===== src/rtl/wb_arbiter_if.sv =====
// Bundle of handshake and register-file write signals for the writeback arbiter.
// The slave modport is the arbiter's view; master is the producer/consumer side.
interface wb_arbiter_if #(
  parameter int DATA_W = 32,
  parameter int ADDR_W = 5
);
  logic              alu_vld_i;
  logic              alu_rdy_o;
  logic [ADDR_W-1:0] alu_rd_addr_i;
  logic [DATA_W-1:0] alu_rd_data_i;
  logic              lsu_vld_i;
  logic              lsu_rdy_o;
  logic [ADDR_W-1:0] lsu_rd_addr_i;
  logic [DATA_W-1:0] lsu_rd_data_i;
  logic [2:0]        lsu_funct3_i;
  logic [1:0]        lsu_byte_off_i;
  logic [ADDR_W-1:0] rs1_addr_i;
  logic [ADDR_W-1:0] rs2_addr_i;
  logic              hazard_o;
  logic              busy_o;
  logic              regs_wr_en_o;
  logic [ADDR_W-1:0] rd_addr_o;
  logic [DATA_W-1:0] rd_data_o;

  modport slave (
    input  alu_vld_i, alu_rd_addr_i, alu_rd_data_i,
    input  lsu_vld_i, lsu_rd_addr_i, lsu_rd_data_i, lsu_funct3_i, lsu_byte_off_i,
    input  rs1_addr_i, rs2_addr_i,
    output alu_rdy_o, lsu_rdy_o, hazard_o, busy_o,
    output regs_wr_en_o, rd_addr_o, rd_data_o
  );

  modport master (
    output alu_vld_i, alu_rd_addr_i, alu_rd_data_i,
    output lsu_vld_i, lsu_rd_addr_i, lsu_rd_data_i, lsu_funct3_i, lsu_byte_off_i,
    output rs1_addr_i, rs2_addr_i,
    input  alu_rdy_o, lsu_rdy_o, hazard_o, busy_o,
    input  regs_wr_en_o, rd_addr_o, rd_data_o
  );
endinterface


===== src/rtl/wb_arbiter.sv =====
// Writeback arbiter: two small FIFOs (ALU, LSU) merged round-robin into the
// single register-file write port, with load extension and a hazard lookup.
module wb_arbiter #(
  parameter int DATA_W     = 32,
  parameter int ADDR_W     = 5,
  parameter int FIFO_DEPTH = 2
) (
  input  logic         clk_i,
  input  logic         rst_ni,
  wb_arbiter_if.slave  bus
);

  localparam int PTR_W = $clog2(FIFO_DEPTH);
  localparam int CNT_W = PTR_W + 1;
  localparam logic [CNT_W-1:0] FULL_CNT = CNT_W'(FIFO_DEPTH);

  logic [ADDR_W-1:0] alu_addr_q [FIFO_DEPTH];
  logic [ADDR_W-1:0] alu_addr_d [FIFO_DEPTH];
  logic [DATA_W-1:0] alu_data_q [FIFO_DEPTH];
  logic [DATA_W-1:0] alu_data_d [FIFO_DEPTH];
  logic [ADDR_W-1:0] lsu_addr_q [FIFO_DEPTH];
  logic [ADDR_W-1:0] lsu_addr_d [FIFO_DEPTH];
  logic [DATA_W-1:0] lsu_data_q [FIFO_DEPTH];
  logic [DATA_W-1:0] lsu_data_d [FIFO_DEPTH];

  logic [PTR_W-1:0]  alu_wr_ptr_q, alu_wr_ptr_d, alu_rd_ptr_q, alu_rd_ptr_d;
  logic [PTR_W-1:0]  lsu_wr_ptr_q, lsu_wr_ptr_d, lsu_rd_ptr_q, lsu_rd_ptr_d;
  logic [CNT_W-1:0]  alu_cnt_q, alu_cnt_d, lsu_cnt_q, lsu_cnt_d;
  logic              last_lsu_q, last_lsu_d;
  logic              wr_en_q, wr_en_d;
  logic [ADDR_W-1:0] rd_addr_q, rd_addr_d;
  logic [DATA_W-1:0] rd_data_q, rd_data_d;

  logic alu_empty, lsu_empty, alu_rdy, lsu_rdy;
  logic alu_push, lsu_push, alu_pop, lsu_pop;
  logic hazard;

  function automatic logic [DATA_W-1:0] load_extend(
    input logic [DATA_W-1:0] raw,
    input logic [2:0]        funct3,
    input logic [1:0]        off
  );
    logic [DATA_W-1:0] byte_sh, half_sh;
    logic signed [7:0]  b;
    logic signed [15:0] h;
    byte_sh = raw >> {off, 3'b000};
    half_sh = raw >> {off[1], 4'b0000};
    b = byte_sh[7:0];
    h = half_sh[15:0];
    case (funct3)
      3'b000:  load_extend = {{(DATA_W-8){b[7]}}, b};
      3'b100:  load_extend = {{(DATA_W-8){1'b0}}, b};
      3'b001:  load_extend = {{(DATA_W-16){h[15]}}, h};
      3'b101:  load_extend = {{(DATA_W-16){1'b0}}, h};
      default: load_extend = raw;
    endcase
  endfunction

  function automatic logic addr_hit(
    input logic [ADDR_W-1:0] rd,
    input logic [ADDR_W-1:0] rs1,
    input logic [ADDR_W-1:0] rs2
  );
    addr_hit = (rd != '0) && ((rd == rs1) || (rd == rs2));
  endfunction

  // Stage: FIFO push/pop and round-robin selection
  always_comb begin
    alu_empty = (alu_cnt_q == '0);
    lsu_empty = (lsu_cnt_q == '0);
    alu_rdy   = (alu_cnt_q != FULL_CNT) && rst_ni;
    lsu_rdy   = (lsu_cnt_q != FULL_CNT) && rst_ni;
    alu_push  = bus.alu_vld_i && alu_rdy;
    lsu_push  = bus.lsu_vld_i && lsu_rdy;
    lsu_pop   = !lsu_empty && (alu_empty || !last_lsu_q);
    alu_pop   = !alu_empty && !lsu_pop;

    alu_addr_d = alu_addr_q;
    alu_data_d = alu_data_q;
    lsu_addr_d = lsu_addr_q;
    lsu_data_d = lsu_data_q;
    if (alu_push) begin
      alu_addr_d[alu_wr_ptr_q] = bus.alu_rd_addr_i;
      alu_data_d[alu_wr_ptr_q] = bus.alu_rd_data_i;
    end
    if (lsu_push) begin
      lsu_addr_d[lsu_wr_ptr_q] = bus.lsu_rd_addr_i;
      lsu_data_d[lsu_wr_ptr_q] = load_extend(bus.lsu_rd_data_i, bus.lsu_funct3_i,
                                             bus.lsu_byte_off_i);
    end

    alu_wr_ptr_d = alu_push ? alu_wr_ptr_q + PTR_W'(1) : alu_wr_ptr_q;
    lsu_wr_ptr_d = lsu_push ? lsu_wr_ptr_q + PTR_W'(1) : lsu_wr_ptr_q;
    alu_rd_ptr_d = alu_pop  ? alu_rd_ptr_q + PTR_W'(1) : alu_rd_ptr_q;
    lsu_rd_ptr_d = lsu_pop  ? lsu_rd_ptr_q + PTR_W'(1) : lsu_rd_ptr_q;
    alu_cnt_d    = alu_cnt_q + CNT_W'(alu_push) - CNT_W'(alu_pop);
    lsu_cnt_d    = lsu_cnt_q + CNT_W'(lsu_push) - CNT_W'(lsu_pop);
    last_lsu_d   = (!alu_empty && !lsu_empty) ? lsu_pop : last_lsu_q;
  end

  // Stage: register-file write register
  always_comb begin
    wr_en_d   = 1'b0;
    rd_addr_d = rd_addr_q;
    rd_data_d = rd_data_q;
    if (lsu_pop) begin
      rd_addr_d = lsu_addr_q[lsu_rd_ptr_q];
      rd_data_d = lsu_data_q[lsu_rd_ptr_q];
      wr_en_d   = (rd_addr_d != '0);
    end else if (alu_pop) begin
      rd_addr_d = alu_addr_q[alu_rd_ptr_q];
      rd_data_d = alu_data_q[alu_rd_ptr_q];
      wr_en_d   = (rd_addr_d != '0);
    end
  end

  // Hazard lookup scans only the occupied slots, walking from each head
  always_comb begin
    hazard = wr_en_q && addr_hit(rd_addr_q, bus.rs1_addr_i, bus.rs2_addr_i);
    for (int i = 0; i < FIFO_DEPTH; i++) begin
      if ((CNT_W'(i) < alu_cnt_q) &&
          addr_hit(alu_addr_q[alu_rd_ptr_q + PTR_W'(i)], bus.rs1_addr_i, bus.rs2_addr_i))
        hazard = 1'b1;
      if ((CNT_W'(i) < lsu_cnt_q) &&
          addr_hit(lsu_addr_q[lsu_rd_ptr_q + PTR_W'(i)], bus.rs1_addr_i, bus.rs2_addr_i))
        hazard = 1'b1;
    end
  end

  always_ff @(posedge clk_i) begin
    alu_addr_q <= alu_addr_d;
    alu_data_q <= alu_data_d;
    lsu_addr_q <= lsu_addr_d;
    lsu_data_q <= lsu_data_d;
  end

  always_ff @(posedge clk_i) begin
    if (!rst_ni) begin
      alu_wr_ptr_q <= '0;
      alu_rd_ptr_q <= '0;
      lsu_wr_ptr_q <= '0;
      lsu_rd_ptr_q <= '0;
      alu_cnt_q    <= '0;
      lsu_cnt_q    <= '0;
      last_lsu_q   <= 1'b0;
      wr_en_q      <= 1'b0;
      rd_addr_q    <= '0;
      rd_data_q    <= '0;
    end else begin
      alu_wr_ptr_q <= alu_wr_ptr_d;
      alu_rd_ptr_q <= alu_rd_ptr_d;
      lsu_wr_ptr_q <= lsu_wr_ptr_d;
      lsu_rd_ptr_q <= lsu_rd_ptr_d;
      alu_cnt_q    <= alu_cnt_d;
      lsu_cnt_q    <= lsu_cnt_d;
      last_lsu_q   <= last_lsu_d;
      wr_en_q      <= wr_en_d;
      rd_addr_q    <= rd_addr_d;
      rd_data_q    <= rd_data_d;
    end
  end

  assign bus.alu_rdy_o    = alu_rdy;
  assign bus.lsu_rdy_o    = lsu_rdy;
  assign bus.hazard_o     = hazard;
  assign bus.busy_o       = !alu_empty || !lsu_empty || wr_en_q;
  assign bus.regs_wr_en_o = wr_en_q;
  assign bus.rd_addr_o    = rd_addr_q;
  assign bus.rd_data_o    = rd_data_q;

endmodule


===== src/flat_wrapper.sv =====
// flat-port wrapper written by rule: the top's interface ports become plain ports
module wb_arbiter_flat 
#(
  parameter int DATA_W     = 32,
  parameter int ADDR_W     = 5,
  parameter int FIFO_DEPTH = 2
)
  (clk_i, rst_ni, bus_alu_vld_i, bus_alu_rd_addr_i, bus_alu_rd_data_i, bus_lsu_vld_i, bus_lsu_rd_addr_i, bus_lsu_rd_data_i, bus_lsu_funct3_i, bus_lsu_byte_off_i, bus_rs1_addr_i, bus_rs2_addr_i, bus_alu_rdy_o, bus_lsu_rdy_o, bus_hazard_o, bus_busy_o, bus_regs_wr_en_o, bus_rd_addr_o, bus_rd_data_o);
  wb_arbiter_if #(.DATA_W(DATA_W), .ADDR_W(ADDR_W)) bus_i ();
  input  logic clk_i;
  input  logic rst_ni;
  input wire logic [$bits(bus_i.alu_vld_i)-1:0] bus_alu_vld_i;
  input wire logic [$bits(bus_i.alu_rd_addr_i)-1:0] bus_alu_rd_addr_i;
  input wire logic [$bits(bus_i.alu_rd_data_i)-1:0] bus_alu_rd_data_i;
  input wire logic [$bits(bus_i.lsu_vld_i)-1:0] bus_lsu_vld_i;
  input wire logic [$bits(bus_i.lsu_rd_addr_i)-1:0] bus_lsu_rd_addr_i;
  input wire logic [$bits(bus_i.lsu_rd_data_i)-1:0] bus_lsu_rd_data_i;
  input wire logic [$bits(bus_i.lsu_funct3_i)-1:0] bus_lsu_funct3_i;
  input wire logic [$bits(bus_i.lsu_byte_off_i)-1:0] bus_lsu_byte_off_i;
  input wire logic [$bits(bus_i.rs1_addr_i)-1:0] bus_rs1_addr_i;
  input wire logic [$bits(bus_i.rs2_addr_i)-1:0] bus_rs2_addr_i;
  output wire logic [$bits(bus_i.alu_rdy_o)-1:0] bus_alu_rdy_o;
  output wire logic [$bits(bus_i.lsu_rdy_o)-1:0] bus_lsu_rdy_o;
  output wire logic [$bits(bus_i.hazard_o)-1:0] bus_hazard_o;
  output wire logic [$bits(bus_i.busy_o)-1:0] bus_busy_o;
  output wire logic [$bits(bus_i.regs_wr_en_o)-1:0] bus_regs_wr_en_o;
  output wire logic [$bits(bus_i.rd_addr_o)-1:0] bus_rd_addr_o;
  output wire logic [$bits(bus_i.rd_data_o)-1:0] bus_rd_data_o;
  assign bus_i.alu_vld_i = bus_alu_vld_i;
  assign bus_i.alu_rd_addr_i = bus_alu_rd_addr_i;
  assign bus_i.alu_rd_data_i = bus_alu_rd_data_i;
  assign bus_i.lsu_vld_i = bus_lsu_vld_i;
  assign bus_i.lsu_rd_addr_i = bus_lsu_rd_addr_i;
  assign bus_i.lsu_rd_data_i = bus_lsu_rd_data_i;
  assign bus_i.lsu_funct3_i = bus_lsu_funct3_i;
  assign bus_i.lsu_byte_off_i = bus_lsu_byte_off_i;
  assign bus_i.rs1_addr_i = bus_rs1_addr_i;
  assign bus_i.rs2_addr_i = bus_rs2_addr_i;
  assign bus_alu_rdy_o = bus_i.alu_rdy_o;
  assign bus_lsu_rdy_o = bus_i.lsu_rdy_o;
  assign bus_hazard_o = bus_i.hazard_o;
  assign bus_busy_o = bus_i.busy_o;
  assign bus_regs_wr_en_o = bus_i.regs_wr_en_o;
  assign bus_rd_addr_o = bus_i.rd_addr_o;
  assign bus_rd_data_o = bus_i.rd_data_o;
  wb_arbiter #(.DATA_W(DATA_W), .ADDR_W(ADDR_W), .FIFO_DEPTH(FIFO_DEPTH)) u_core (.clk_i(clk_i), .rst_ni(rst_ni), .bus(bus_i));
endmodule

===== config.mk =====
export PLATFORM = ihp-sg13g2
export DESIGN_NAME = wb_arbiter_flat
export DESIGN_NICKNAME = d
export VERILOG_FILES = /design/src/rtl/wb_arbiter_if.sv /design/src/rtl/wb_arbiter.sv /design/src/flat_wrapper.sv
export SDC_FILE = /design/constraint.sdc
export NUM_CORES = 1
export LEC_CHECK = 0
export BUFFER_PORTS_ARGS = -buffer_cell sg13g2_buf_2
export CAP_MARGIN = 15
export CELL_PAD_IN_SITES_DETAIL_PLACEMENT = 0
export CELL_PAD_IN_SITES_GLOBAL_PLACEMENT = 1
export CORE_MARGIN = 20
export CORE_UTILIZATION = 45
export CTS_CLUSTER_DIAMETER = 30
export CTS_CLUSTER_SIZE = 8
export DETAILED_ROUTE_END_ITERATION = 10
export PLACE_DENSITY_LB_ADDON = 0.3
export SLEW_MARGIN = 40
export SYNTH_ARGS = -nofsm -noshare
export SYNTH_HDL_FRONTEND = slang
export SYNTH_SLANG_ARGS = --single-unit

===== constraint.sdc =====
create_clock -name clk_i -period 1.2 [get_ports clk_i]
set_input_delay 0.18 -clock clk_i [delete_from_list [all_inputs] [get_ports clk_i]]
set_output_delay 0.18 -clock clk_i [all_outputs]
set_load 0.1 [all_outputs]

===== ihp-sg13g2_excerpts/config.mk =====
# From ihp-sg13g2/config.mk (excerpt)
# A value set with ?= is a default, which the design's own settings replace.
export DONT_USE_CELLS += \
sg13g2_lgcp_1 \
sg13g2_sighold \
sg13g2_slgcp_1 \
sg13g2_dfrbp_2
export CORE_MARGIN ?= 17.5
export PLACE_DENSITY ?= 0.65
export MIN_ROUTING_LAYER    ?= Metal2
export MAX_ROUTING_LAYER    ?= Metal5

===== ihp-sg13g2_excerpts/tech.lef =====
# From ihp-sg13g2/lef/sg13g2_tech.lef (excerpt)
LAYER Metal1
  TYPE ROUTING ;
  DIRECTION HORIZONTAL ;
  PITCH 0.42 ;
  WIDTH 0.16 ;
END Metal1
LAYER Metal2
  TYPE ROUTING ;
  DIRECTION VERTICAL ;
  PITCH 0.48 ;
  WIDTH 0.20 ;
END Metal2
LAYER Metal3
  TYPE ROUTING ;
  DIRECTION HORIZONTAL ;
  PITCH 0.42 ;
  WIDTH 0.20 ;
END Metal3
LAYER Metal4
  TYPE ROUTING ;
  DIRECTION VERTICAL ;
  PITCH 0.48 ;
  WIDTH 0.20 ;
END Metal4
LAYER Metal5
  TYPE ROUTING ;
  DIRECTION HORIZONTAL ;
  PITCH 0.42 ;
  WIDTH 0.20 ;
END Metal5
# From ihp-sg13g2/lef/sg13g2_stdcell.lef (excerpt)
SITE CoreSite
  CLASS CORE ;
  SIZE 0.48 BY 3.78 ;
END CoreSite

===== ihp-sg13g2_excerpts/setRC.tcl =====
# From ihp-sg13g2/setRC.tcl (excerpt)
# Resistance in kohm and capacitance in pF, per um of wire. Final timing uses extracted values instead.
set_layer_rc -layer Metal2 -resistance 2.53519E-03 -capacitance 1.69121E-04
set_layer_rc -layer Metal3 -resistance 1.54329E-03 -capacitance 1.82832E-04
set_layer_rc -layer Metal4 -resistance 6.31424E-04 -capacitance 1.66454E-04
set_layer_rc -layer Metal5 -resistance 6.84051E-04 -capacitance 8.57431E-05
set_wire_rc -signal -resistance 2.07259E-03 -capacitance 1.73072E-04
set_wire_rc -clock -resistance 2.48603E-03 -capacitance 1.44812E-04

===== ihp-sg13g2_excerpts/cells.lib =====
/* Parts of the Liberty data used for synthesis and timing (excerpt, values as in the source).
   Cells: for some kinds of gate, the type with the most total area after synthesis (run 1). It also
   covers part of the worst setup path after layout (run 1). Some of that path's arcs have their
   delay table, in full. The other tables are samples, cut to their first index points. Everything
   else is left out. */
/* ihp-sg13g2/lib/sg13g2_stdcell_typ_1p20V_25C.lib */
library (sg13g2_stdcell_typ_1p20V_25C) {
  delay_model : table_lookup;
  capacitive_load_unit (1,pf);
  leakage_power_unit : "1pW";
  time_unit : "1ns";
  voltage_unit : "1V";
  input_threshold_pct_fall : 50;
  input_threshold_pct_rise : 50;
  nom_temperature : 25;
  nom_voltage : 1.2;
  output_threshold_pct_fall : 50;
  output_threshold_pct_rise : 50;
  slew_lower_threshold_pct_fall : 20;
  slew_lower_threshold_pct_rise : 20;
  slew_upper_threshold_pct_fall : 80;
  slew_upper_threshold_pct_rise : 80;
  operating_conditions (sg13g2_stdcell_typ_1p20V_25C) {
    process : 1;
    temperature : 25;
    voltage : 1.2;
  }
  lu_table_template (TIMING_DELAY_7x7ds1) {
    variable_1 : input_net_transition;
    variable_2 : total_output_net_capacitance;
  }
  power_lut_template (passive_POWER_7x1ds1) {
    variable_1 : input_transition_time;
  }
  cell (sg13g2_a21oi_1) {
    area : 9.072;
    cell_leakage_power : 114.477;
    pin (Y) {
      direction : "output";
      function : "!((A1*A2)+B1)";
      max_capacitance : 0.3;
    }
    pin (A1) {
      direction : "input";
      capacitance : 0.00301392;
      rise_capacitance : 0.00298592;
      fall_capacitance : 0.00304192;
    }
    pin (A2) {
      direction : "input";
      capacitance : 0.00304949;
      rise_capacitance : 0.00309582;
      fall_capacitance : 0.00300316;
    }
    pin (B1) {
      direction : "input";
      capacitance : 0.00287829;
      rise_capacitance : 0.0029488;
      fall_capacitance : 0.00280779;
    }
  }
  cell (sg13g2_buf_1) {
    area : 7.2576;
    pin (X) {
      direction : "output";
      function : "A";
      max_capacitance : 0.3;
      timing () {
        related_pin : "A";
        timing_sense : positive_unate;
        timing_type : combinational;
        cell_rise (TIMING_DELAY_7x7ds1) {
          index_1 ("0.0186, 0.0966, 0.174, 0.3294, 0.6408, 1.263, 2.5074");
          index_2 ("0.001, 0.0234, 0.039, 0.0648, 0.108, 0.18, 0.3");
          values ( \
            "0.0497009, 0.115315, 0.158891, 0.230819, 0.350969, 0.551218, 0.884669", \
            "0.0829743, 0.149228, 0.192875, 0.26469, 0.385024, 0.585176, 0.91895", \
            "0.103788, 0.170779, 0.214343, 0.286279, 0.406452, 0.606907, 0.940268", \
            "0.132908, 0.202704, 0.246186, 0.317797, 0.437829, 0.63809, 0.971759", \
            "0.172056, 0.249008, 0.292117, 0.363637, 0.483223, 0.683356, 1.01661", \
            "0.224761, 0.315172, 0.358203, 0.429152, 0.5489, 0.747993, 1.08054", \
            "0.295565, 0.406667, 0.45348, 0.525325, 0.64542, 0.845755, 1.1786" \
          );
        }
      }
    }
    pin (A) {
      direction : "input";
      capacitance : 0.00226339;
      rise_capacitance : 0.00229273;
      fall_capacitance : 0.00223405;
    }
  }
  cell (sg13g2_dfrbpq_1) {
    area : 48.9888;
    cell_leakage_power : 510.516;
    pin (Q) {
      direction : "output";
      function : "IQ";
      max_capacitance : 0.3;
    }
    pin (CLK) {
      direction : "input";
      capacitance : 0.00276968;
      rise_capacitance : 0.00296935;
      fall_capacitance : 0.00253673;
      internal_power () {
        rise_power (passive_POWER_7x1ds1) {
          index_1 ("0.0186, 0.0966");
          values ( \
            "0.0110468, 0.0106605" \
          );
        }
      }
    }
    pin (D) {
      direction : "input";
      capacitance : 0.00141962;
      rise_capacitance : 0.00140953;
      fall_capacitance : 0.00142972;
    }
    pin (RESET_B) {
      direction : "input";
      capacitance : 0.00508666;
      rise_capacitance : 0.00509659;
      fall_capacitance : 0.00507838;
    }
    ff (IQ,IQN) {
      clear : "RESET_B'";
      clocked_on : "CLK";
      next_state : "D";
    }
  }
  cell (sg13g2_mux2_1) {
    area : 18.144;
    cell_leakage_power : 246.339;
    pin (X) {
      direction : "output";
      function : "(!S*A0)+(S*A1)";
      max_capacitance : 0.3;
    }
    pin (A0) {
      direction : "input";
      capacitance : 0.00278055;
      rise_capacitance : 0.00282301;
      fall_capacitance : 0.00273808;
    }
    pin (A1) {
      direction : "input";
      capacitance : 0.00288461;
      rise_capacitance : 0.0029269;
      fall_capacitance : 0.00284232;
    }
    pin (S) {
      direction : "input";
      capacitance : 0.00505031;
      rise_capacitance : 0.00509659;
      fall_capacitance : 0.00500403;
    }
  }
  cell (sg13g2_nand2_1) {
    area : 7.2576;
    cell_leakage_power : 81.2456;
    pin (Y) {
      direction : "output";
      function : "!(A*B)";
      max_capacitance : 0.3;
    }
    pin (A) {
      direction : "input";
      capacitance : 0.00288593;
      rise_capacitance : 0.00292764;
      fall_capacitance : 0.00284422;
    }
    pin (B) {
      direction : "input";
      capacitance : 0.00297812;
      rise_capacitance : 0.00309603;
      fall_capacitance : 0.0028602;
    }
  }
  cell (sg13g2_o21ai_1) {
    area : 9.072;
    cell_leakage_power : 126.64;
    pin (Y) {
      direction : "output";
      function : "!((A1+A2)*B1)";
      max_capacitance : 0.3;
    }
    pin (A1) {
      direction : "input";
      capacitance : 0.00337155;
      rise_capacitance : 0.00346418;
      fall_capacitance : 0.00327892;
    }
    pin (A2) {
      direction : "input";
      capacitance : 0.0033406;
      rise_capacitance : 0.00352754;
      fall_capacitance : 0.00315366;
    }
    pin (B1) {
      direction : "input";
      capacitance : 0.00320963;
      rise_capacitance : 0.00329962;
      fall_capacitance : 0.00311964;
    }
  }
  cell (sg13g2_xnor2_1) {
    area : 14.5152;
    pin (Y) {
      direction : "output";
      function : "!(A^B)";
      max_capacitance : 0.3;
      timing () {
        related_pin : "B";
        timing_sense : non_unate;
        timing_type : combinational;
        cell_rise (TIMING_DELAY_7x7ds1) {
          index_1 ("0.0186, 0.0966, 0.174, 0.3294, 0.6408, 1.263, 2.5074");
          index_2 ("0.001, 0.0234, 0.039, 0.0648, 0.108, 0.18, 0.3");
          values ( \
            "0.04714, 0.18021, 0.270233, 0.418857, 0.667403, 1.08137, 1.77114", \
            "0.0754391, 0.216223, 0.306536, 0.455278, 0.70431, 1.11826, 1.80917", \
            "0.0931871, 0.250497, 0.341779, 0.490536, 0.739384, 1.15429, 1.84316", \
            "0.117208, 0.310498, 0.410206, 0.56315, 0.812356, 1.22616, 1.91621", \
            "0.149833, 0.402467, 0.524303, 0.697577, 0.959387, 1.37655, 2.06584", \
            "0.191337, 0.52849, 0.685582, 0.903255, 1.20989, 1.66133, 2.36013", \
            "0.243792, 0.692733, 0.905899, 1.19166, 1.58563, 2.13011, 2.91259" \
          );
        }
      }
    }
    pin (A) {
      direction : "input";
      capacitance : 0.00562179;
      rise_capacitance : 0.00565498;
      fall_capacitance : 0.0055886;
    }
    pin (B) {
      direction : "input";
      capacitance : 0.00508831;
      rise_capacitance : 0.00510961;
      fall_capacitance : 0.00506701;
    }
  }
}

**Cells and area after synthesis (run 1), for the excerpt's cell types**

Instances and area:

| library cell | number | total area (um^2) |
|---|---|---|
| dfrbpq_1 | 195 | 9552.8 |
| mux2_1 | 159 | 2884.9 |
| o21ai_1 | 98 | 889.1 |
| a21oi_1 | 89 | 807.4 |
| nand2_1 | 97 | 704.0 |
| xnor2_1 | 30 | 435.5 |
| buf_1 | 29 | 210.5 |
| other types (28) | 310 | 3345.4 |
| all cells | 1007 | 18829.5 |

**Slew, load and delay along the final worst setup path (run 1)**

Loads are pin plus wire capacitance. Wire resistance can move a delay away from a plain table lookup.

- Kind: reg2out
- Launch clock arrival: 0.3682 ns

Arc by arc:

| library cell | timing arc | transitions | wire delay to the input (ns) | input slew (ns) | load capacitance (pF) | arc delay (ns) | arrival at the output (ns) |
|---|---|---|---|---|---|---|---|
| dfrbpq_2 | CLK->Q | rise->rise | 0.0000 | 0.0292 | 0.0240 | 0.2086 | 0.5767 |
| buf_1 | A->X | rise->rise | 0.0002 | 0.0604 | 0.0057 | 0.0812 | 0.6582 |
| mux2_2 | S->X | rise->fall | 0.0000 | 0.0336 | 0.0244 | 0.2064 | 0.8646 |
| xnor2_1 | B->Y | fall->rise | 0.0002 | 0.0684 | 0.0123 | 0.1348 | 0.9995 |
| nand3_1 | C->Y | rise->fall | 0.0002 | 0.1308 | 0.0096 | 0.1457 | 1.1454 |
| nor3_2 | A->Y | fall->rise | 0.0002 | 0.1049 | 0.0062 | 0.1203 | 1.2659 |
| o21ai_1 | A2->Y | rise->fall | 0.0001 | 0.0805 | 0.0060 | 0.0809 | 1.3468 |
| nand4_1 | A->Y | fall->rise | 0.0001 | 0.0578 | 0.0057 | 0.0552 | 1.4021 |
| buf_4 | A->X | rise->rise | 0.0001 | 0.0560 | 0.0190 | 0.1056 | 1.5077 |
| buf_16 | A->X | rise->rise | 0.0002 | 0.0365 | 0.1039 | 0.0842 | 1.5921 |

- Arrival: 1.5940 ns
- Required time: 1.0200 ns
- Setup slack: -0.5740 ns

==> results of run 1 <==
registers in the layout (all words and copies together) (netlist names):
signal	count
u_core.last_lsu_q	1
u_core.bus.regs_wr_en_o	1
u_core.alu_cnt_q	2
u_core.bus.rd_addr_o	5
u_core.bus.rd_data_o	32
u_core.lsu_rd_ptr_q	1
u_core.alu_data_q	64
u_core.lsu_data_q	64
u_core.lsu_wr_ptr_q	1
u_core.alu_wr_ptr_q	1
u_core.lsu_addr_q	10
u_core.alu_addr_q	10
u_core.lsu_cnt_q	2
u_core.alu_rd_ptr_q	1
worst max-delay path, cell delays in order, from the launching register on:
cell and delay (ns):
dfrbpq_2 0.21, buf_1 0.08, mux2_2 0.21, xnor2_1 0.13, nand3_1 0.15, nor3_2 0.12
o21ai_1 0.08, nand4_1 0.06, buf_4 0.11, buf_16 0.08
per-stage QoR:
stage	cells	power (mW)	hold WS [ns]	util
floorplan	1201	13.76	0.2603	-
global placement	1444	14.80	0.2697	0.5475
detailed placement	1445	14.89	0.2753	0.5477
CTS	1538	21.07	0.0003172	0.6066
global route	1563	22.15	0.0007086	0.6355
finish	1563	21.36	0.03044	0.6355
cell type report:
| cell class | count | area, um2 | share of cell area |
|---|---|---|---|
| flip-flops and latches | 195 | 9569 | 0.3685 |
| multi-input cells | 718 | 8597 | 0.3310 |
| repair buffers | 395 | 4824 | 0.1858 |
| clock buffers | 49 | 1504 | 0.05792 |
| tie cells | 195 | 1415 | 0.05449 |
| inverters | 8 | 45.36 | 0.001747 |
| clock inverters | 3 | 16.33 | 0.0006288 |
path summary, 6_finish.rpt:
kind / startpoint / cells past startpoint / to
max: u_core.lsu_rd_ptr_q / 9 / bus_hazard_o
min: bus_alu_rd_data_i[0] / 2 / u_core.alu_data_q[0]
max reg2reg: u_core.alu_cnt_q[0] / 10 / u_core.alu_cnt_q[1]
min reg2reg: u_core.lsu_data_q[50] / 2 / u_core.lsu_data_q[50]
routing by layer:
layer / part of all wire / global-route usage / vias to the layer above
Metal5: 0.00030 / 0 / -
Metal4: 0.014 / 0 / 2
Metal3: 0.40 / 0.1293 / 114
Metal2: 0.59 / 0.2298 / 3750
Metal1: - / - / 4541
power by group through the flow:
stage	logic (mW)	clock network, mW	registers (mW)
6_report	4.38	5.94	11.0
3_5_place_dp	3.79	0	11.1
2_1_floorplan	2.32	0	11.4
4_1_cts	4.01	6.02	11.0
5_1_grt	4.73	6.27	11.2
3_3_place_gp	3.72	0	11.1
cells by family after synthesis:
logic type | count (synthesis) | share of synthesized area
AOI/OAI and AO/OA | 220 | 0.1134
buffers and inverters | 93 | 0.05733
other | 1 | 0.0003854
DFF | 195 | 0.5073
xor gates and xnor gates | 52 | 0.04009
and+or+nand+nor | 286 | 0.1262
muxes | 160 | 0.1552
placed cells by master, fill, tap and decap left out, drive strengths merged:
master	instances
buf	406
tiehi	195
dfrbpq	195
mux2	159
a21oi	99
o21ai	98
nand2	97
nor2	61
nor2b	42
dlygate4sd3	38
and2	36
xnor2	30
xor2	22
nor3	16
nand3	13
inv	11
a221oi	10
a22oi	9
nor4	9
nand2b	5
a21o	4
nand3b	2
or2	2
or4	1
nand4	1
mux4	1
or3	1
what timing repair did:
item | 4_1_cts | 5_1_grt
hold endpoints to repair | 58 | 9
hold buffers | 31 | 7
endpoints found under the setup margin | 38 | 66
setup buffers | 10 | 19
gates resized for setup | 67 | 131
pin swaps | 10 | 44
==> impl_metrics.tcl, run 1 <==
set metrics [dict create \
    relSlewSlack 0.9013 \
    stdcell_area_um2 25970 \
    clockBufferDepth 3 \
    yosysTopAreaCell "dfrbpq_1" \
    dr.pass1.iters 4 \
    vdd_drop_max_mv 20.95 \
    port_buffers 134 \
    cts_sinks 195 \
    worstMarginPinSlew_ns 0.2475 \
    synthTopCellsByArea "dfrbpq_1 (51%), mux2_1 (15%), o21ai_1 (4.7%)" \
    synth_warnings 1 \
    dp_slack_ns -0.2342 \
    antenna_found_initial 0 \
    drive_gt1_frac 0.2674 \
    fanout_violations 1 \
    grt_use_total 0.08709 \
    die_w_um 244.6 \
    violations "max-fanout violations, negative setup slack" \
    fin_tns_setup_ns -0.6911 \
    routed_via_density 5.379 \
    cp_max_fo 5 \
    grt.overflow.total 0 \
    cts-root-buf "buf_8" \
    grt_pass1_vias 8809 \
    p_sw_frac 0.2221 \
    layout.nets 1655 \
    fmaxAchievable_mhz 563.7 \
    htreeDepth 5 \
    vias 8407 \
    rsz0062_at_grt "yes" \
    synthCells 1007 \
    detail_route.wl_per_cell_um 25.55 \
    yosys_register_bits 195 \
    cts_tree "built" \
    gp_congestion 0.5221 \
    p_sw_mw 4.743 \
    post-route-period-util 1.478 \
    drv_cap 0 \
    outcome "finished, violations left" \
    synth_flop_cell "dfrbpq_1" \
    ys_seq_area_frac 0.5073 \
    grt_max_degree 17 \
    netlist.area_leader.share 0.5073 \
    synth.cell_area_um2 18830 \
    start_util 0.4607 \
    power_density_nw_per_um2 822.3 \
    hold_violations 0 \
    hp-class "in -> reg" \
    combPwrFrac 0.205 \
    setup_violations 7 \
    num_rows 53 \
    antenna_cells 0 \
    critPathLaunchType "flop" \
    crit_path_end_kind "output pin" \
    crit_type "reg -> out" \
    min_period_ns 1.774 \
    seqPwrFrac 0.517 \
    yosys.cell_count.top_type "dfrbpq_1" \
    drv_slew 0 \
    p_leak_nw 1145 \
    die-area_um2 59810 \
    drtIter0Drc 343 \
    hpwl_mm 31.02 \
    critical_path_required_ns 1.02 \
    tap_cells 0 \
    grt_pass1_wl_mm 59.92 \
    reg2reg_setup_slack_ns -0.04 \
    worst_slack_ns -0.5740 \
    core_area_um2 40870 \
    metal4WireLength_um 577 \
    io-pin-count 135 \
    synth_cell_type_count 35 \
    fin_skew_ns 0.005947 \
    die_h_um 244.6 \
    wl_metal2_mm 23.52 \
    place_area_um2 22380 \
    detail-route-antenna-nets 0 \
    worstPathArrival_ns 1.59 \
    p_int_mw 16.61 \
    fillCellCount 2001 \
    synth_common_cells "dfrbpq_1 (195), mux2_1 (159), o21ai_1 (98)" \
    postSynthAreaPerCell_um2 18.70 \
    drc 0 \
    clock_latency_ns 0.37 \
    clock_power_share 0.278 \
    syn2layout_area_growth_pct 37.93 \
    drt-total-wl_mm 39.93 \
    clkTransAtPathRegs_ns 0.03 \
    cts_inserted_buffers 49 \
    wl_metal3_mm 15.82 \
]
Power figures use the tool's default switching activity.
==> inputs of run 2 (changes only) <==
ABC_AREA = 1   (was not set)
CORE_MARGIN = not set   (was 20)
==> run 2 against run 1 <==
Compared with the run above: the flow still finishes with violations (max-fanout violations, negative setup slack); cell count is 23% higher; wire length increased by 8.8%; via count up 21%; die area decreased by 2.0%; area after synthesis grew 2.4%; combinational power down 22%; flip-flop and latch count unchanged; hold slack worse by 0.0069 ns; total power shrank 5.3%; critical endpoint unchanged; largest power group unchanged.
==> impl_metrics.tcl, run 2 <==
set metrics [dict create \
    outcome "finished, violations left" \
    violations "max-fanout violations, negative setup slack" \
    htreeDepth 5 \
    ys_seq_area_frac 0.4952 \
    fin_skew_ns 0.004250 \
    critical_path_required_ns 1.02 \
    worst_slack_ns -0.5341 \
    post-route-period-util 1.445 \
    synth_common_cells "nand2_1 (416), dfrbpq_1 (195), a21oi_1 (133)" \
    yosys_register_bits 195 \
    synthCells 1341 \
    antenna_cells 0 \
    grt_use_total 0.09826 \
    clock_latency_ns 0.37 \
    grt_pass1_wl_mm 67.57 \
    synthTopCellsByArea "dfrbpq_1 (50%), nand2_1 (16%), a21oi_1 (6.3%)" \
    tap_cells 0 \
    grt_pass1_vias 10330 \
    crit_path_end_kind "output pin" \
    path_common_cell "nand2_1" \
    yosysTopAreaCell "dfrbpq_1" \
    die-area_um2 58590 \
    p_leak_nw 1149 \
    cts-root-buf "buf_8" \
    rsz0062_at_grt "yes" \
    cts_inserted_buffers 49 \
    hold_violations 0 \
    postSynthAreaPerCell_um2 14.39 \
    clkTransAtPathRegs_ns 0.03 \
    detail-route-antenna-nets 0 \
    start_util 0.4579 \
    cts_tree "built" \
    synth_warnings 1 \
    reg2reg_setup_slack_ns -0.45 \
    fmaxAchievable_mhz 576.7 \
    core_area_um2 42130 \
    layout_commonest_cell "nand2_1" \
    die_h_um 242.0 \
    yosys.cell_count.top_type "nand2_1" \
    hpwl_mm 34.08 \
    cp_max_fo 5 \
    crit_slowest_cell "dfrbpq_2" \
    synth_cell_type_count 34 \
    drv_slew 0 \
    mostFrequentLayoutCells "nand2_1 (366), tiehi (195), buf_2 (194), dfrbpq_1 (184), buf_1 (132)" \
    grt.overflow.total 0 \
    fin_total_pwr_mw 20.23 \
    drive_gt1_frac 0.2431 \
    drtIter0Drc 525 \
    routed_via_density 5.263 \
    worstPathArrival_ns 1.55 \
    gp_congestion 0.5071 \
    fanout_violations 1 \
    vias 10130 \
    instances_no_fill 1925 \
    vdd_drop_max_mv 19.00 \
    clockBufferDepth 3 \
    worstMarginPinSlew_ns 0.2330 \
    crit_buf_inv 3 \
    synth.cell_area_um2 19290 \
    netlist.area_leader.share 0.4952 \
    die_w_um 242.0 \
    critPathLaunchType "flop" \
    drc 0 \
    slowest_delay_ns 0.21 \
    placed_cells 1795 \
    port_buffers 134 \
    antenna_found_initial 0 \
    setup_violations 3 \
    io-pin-count 135 \
    layout.nets 2016 \
    cts_sinks 195 \
    synth_flop_cell "dfrbpq_1" \
    dr.pass1.iters 5 \
    relSlewSlack 0.9071 \
    crit_family "simple AND/OR/NAND/NOR gates" \
    drt-total-wl_mm 43.43 \
    grt_max_degree 17 \
    path_cells "buf_2, nand2_1, buf_1, nand3_1, nand2_1, nor2_1, nand3_1, nand2_1, nand2_1, nand2_1, nor2b_2, nand2_2, buf_16" \
    drv_cap 0 \
    detail_route.wl_per_cell_um 22.56 \
    min_period_ns 1.734 \
    num_rows 54 \
    power_density_nw_per_um2 762.0 \
    syn2layout_area_growth_pct 37.62 \
    crit_type "reg -> out" \
    hp-class "in -> reg" \
]
run 2: changes by cell type after synthesis, sizes merged, moves of 10 or more:
cell	previous run	this run
a21oi	99	136
and2	36	4
inv	8	104
mux2	159	14
nand2	97	420
nand3	13	107
nor2	61	117
nor2b	42	14
o21ai	98	88
xnor2	30	20
xor2	22	3
run 2: stage by stage:
stage	setup TNS (ns)	util	instance area (um2)	hold WS [ns]	setup slack, ns
after global placement	-1.317	0.5577	23500	0.2726	-0.1666
final	-1.028	0.6301	26550	0.02355	-0.5341
after detailed placement	-2.339	0.5579	23500	0.2803	-0.2041
after global routing	-1.921	0.6301	26550	0.003353	-0.6663
after CTS	-1.126	0.6180	26040	0.0006000	-0.5215
after floorplan	-11.35	-	21670	0.2644	-0.1193
run 2: area by class of cell:
| type | instances | area [um2] |
|---|---|---|
| Clock buffer | 50 | 1511 |
| Clock inverter | 3 | 16.33 |
| Fill cell | 2253 | 15580 |
| Inverter | 104 | 682.2 |
| Multi-Input combinational cell | 960 | 8666 |
| Sequential cell | 195 | 9573 |
| Tie cell | 195 | 1415 |
| Timing Repair Buffer | 418 | 4685 |
run 2: power by group:
| group | switching, mW | total (mW) | internal, mW |
|---|---|---|---|
| Combinational | 1.97 | 3.41 | 1.44 |
| Clock | 2.01 | 5.99 | 3.97 |
| Sequential | 0.471 | 10.8 | 10.4 |
| Total | 4.46 | 20.2 | 15.8 |
run 2: cells by family (layout without fill, tap and decap cells):
family                 after synthesis  after routing  share of synthesized area
flip-flops                         195            195                     0.4952
other                                1            195                  0.0003762
AO/OA/AOI/OAI                      241            241                     0.1164
multiplexers                        14             14                    0.01317
buffers and inverters              185            575                    0.08324
AND/OR/NAND/NOR                    682            682                     0.2743
XOR/XNOR                            23             23                    0.01731
run 2: what timing repair did:
item	CTS	global route
setup endpoints to repair	36	47
endpoints found under the hold margin	53	1
pin swaps	13	32
setup buffers	29	16
hold buffers	34	1
gates cloned	0	0
gates resized for setup	58	68
run 2: path summary, 6_finish.rpt:
| check | endpoint | depth (start not counted) | startpoint |
|---|---|---|---|
| setup / recovery | bus_hazard_o | 13 | u_core.lsu_rd_ptr_q |
| hold / removal | u_core.alu_data_q[30] | 3 | bus_alu_rd_data_i[30] |
| setup reg to reg | u_core.bus.regs_wr_en_o | 19 | u_core.lsu_rd_ptr_q |
| hold reg to reg | u_core.last_lsu_q | 2 | u_core.last_lsu_q |
run 2: metal layers:
| metal | vias to the layer above | routed length (um) | track usage |
|---|---|---|---|
| Metal1 | 5446 | - | - |
| Metal2 | 4496 | 25040 | 0.2660 |
| Metal3 | 190 | 17090 | 0.1391 |
| Metal4 | 0 | 1300 | 0.001491 |
| Metal5 | - | 0 | 0 |
run 2: worst register-to-register path, stage by stage, from the launching register on:
cell and delay (ns):
dfrbpq_2 0.21, buf_8 0.09, inv_8 0.03, nand2_2 0.03
nand2_2 0.07, or2_1 0.12, nor4_2 0.10, buf_1 0.10
buf_1 0.07, buf_1 0.07, buf_2 0.07, buf_2 0.06
buf_2 0.06, buf_2 0.07, buf_2 0.07, buf_2 0.06
buf_2 0.06, buf_2 0.06, and2_1 0.08, nor3_1 0.03
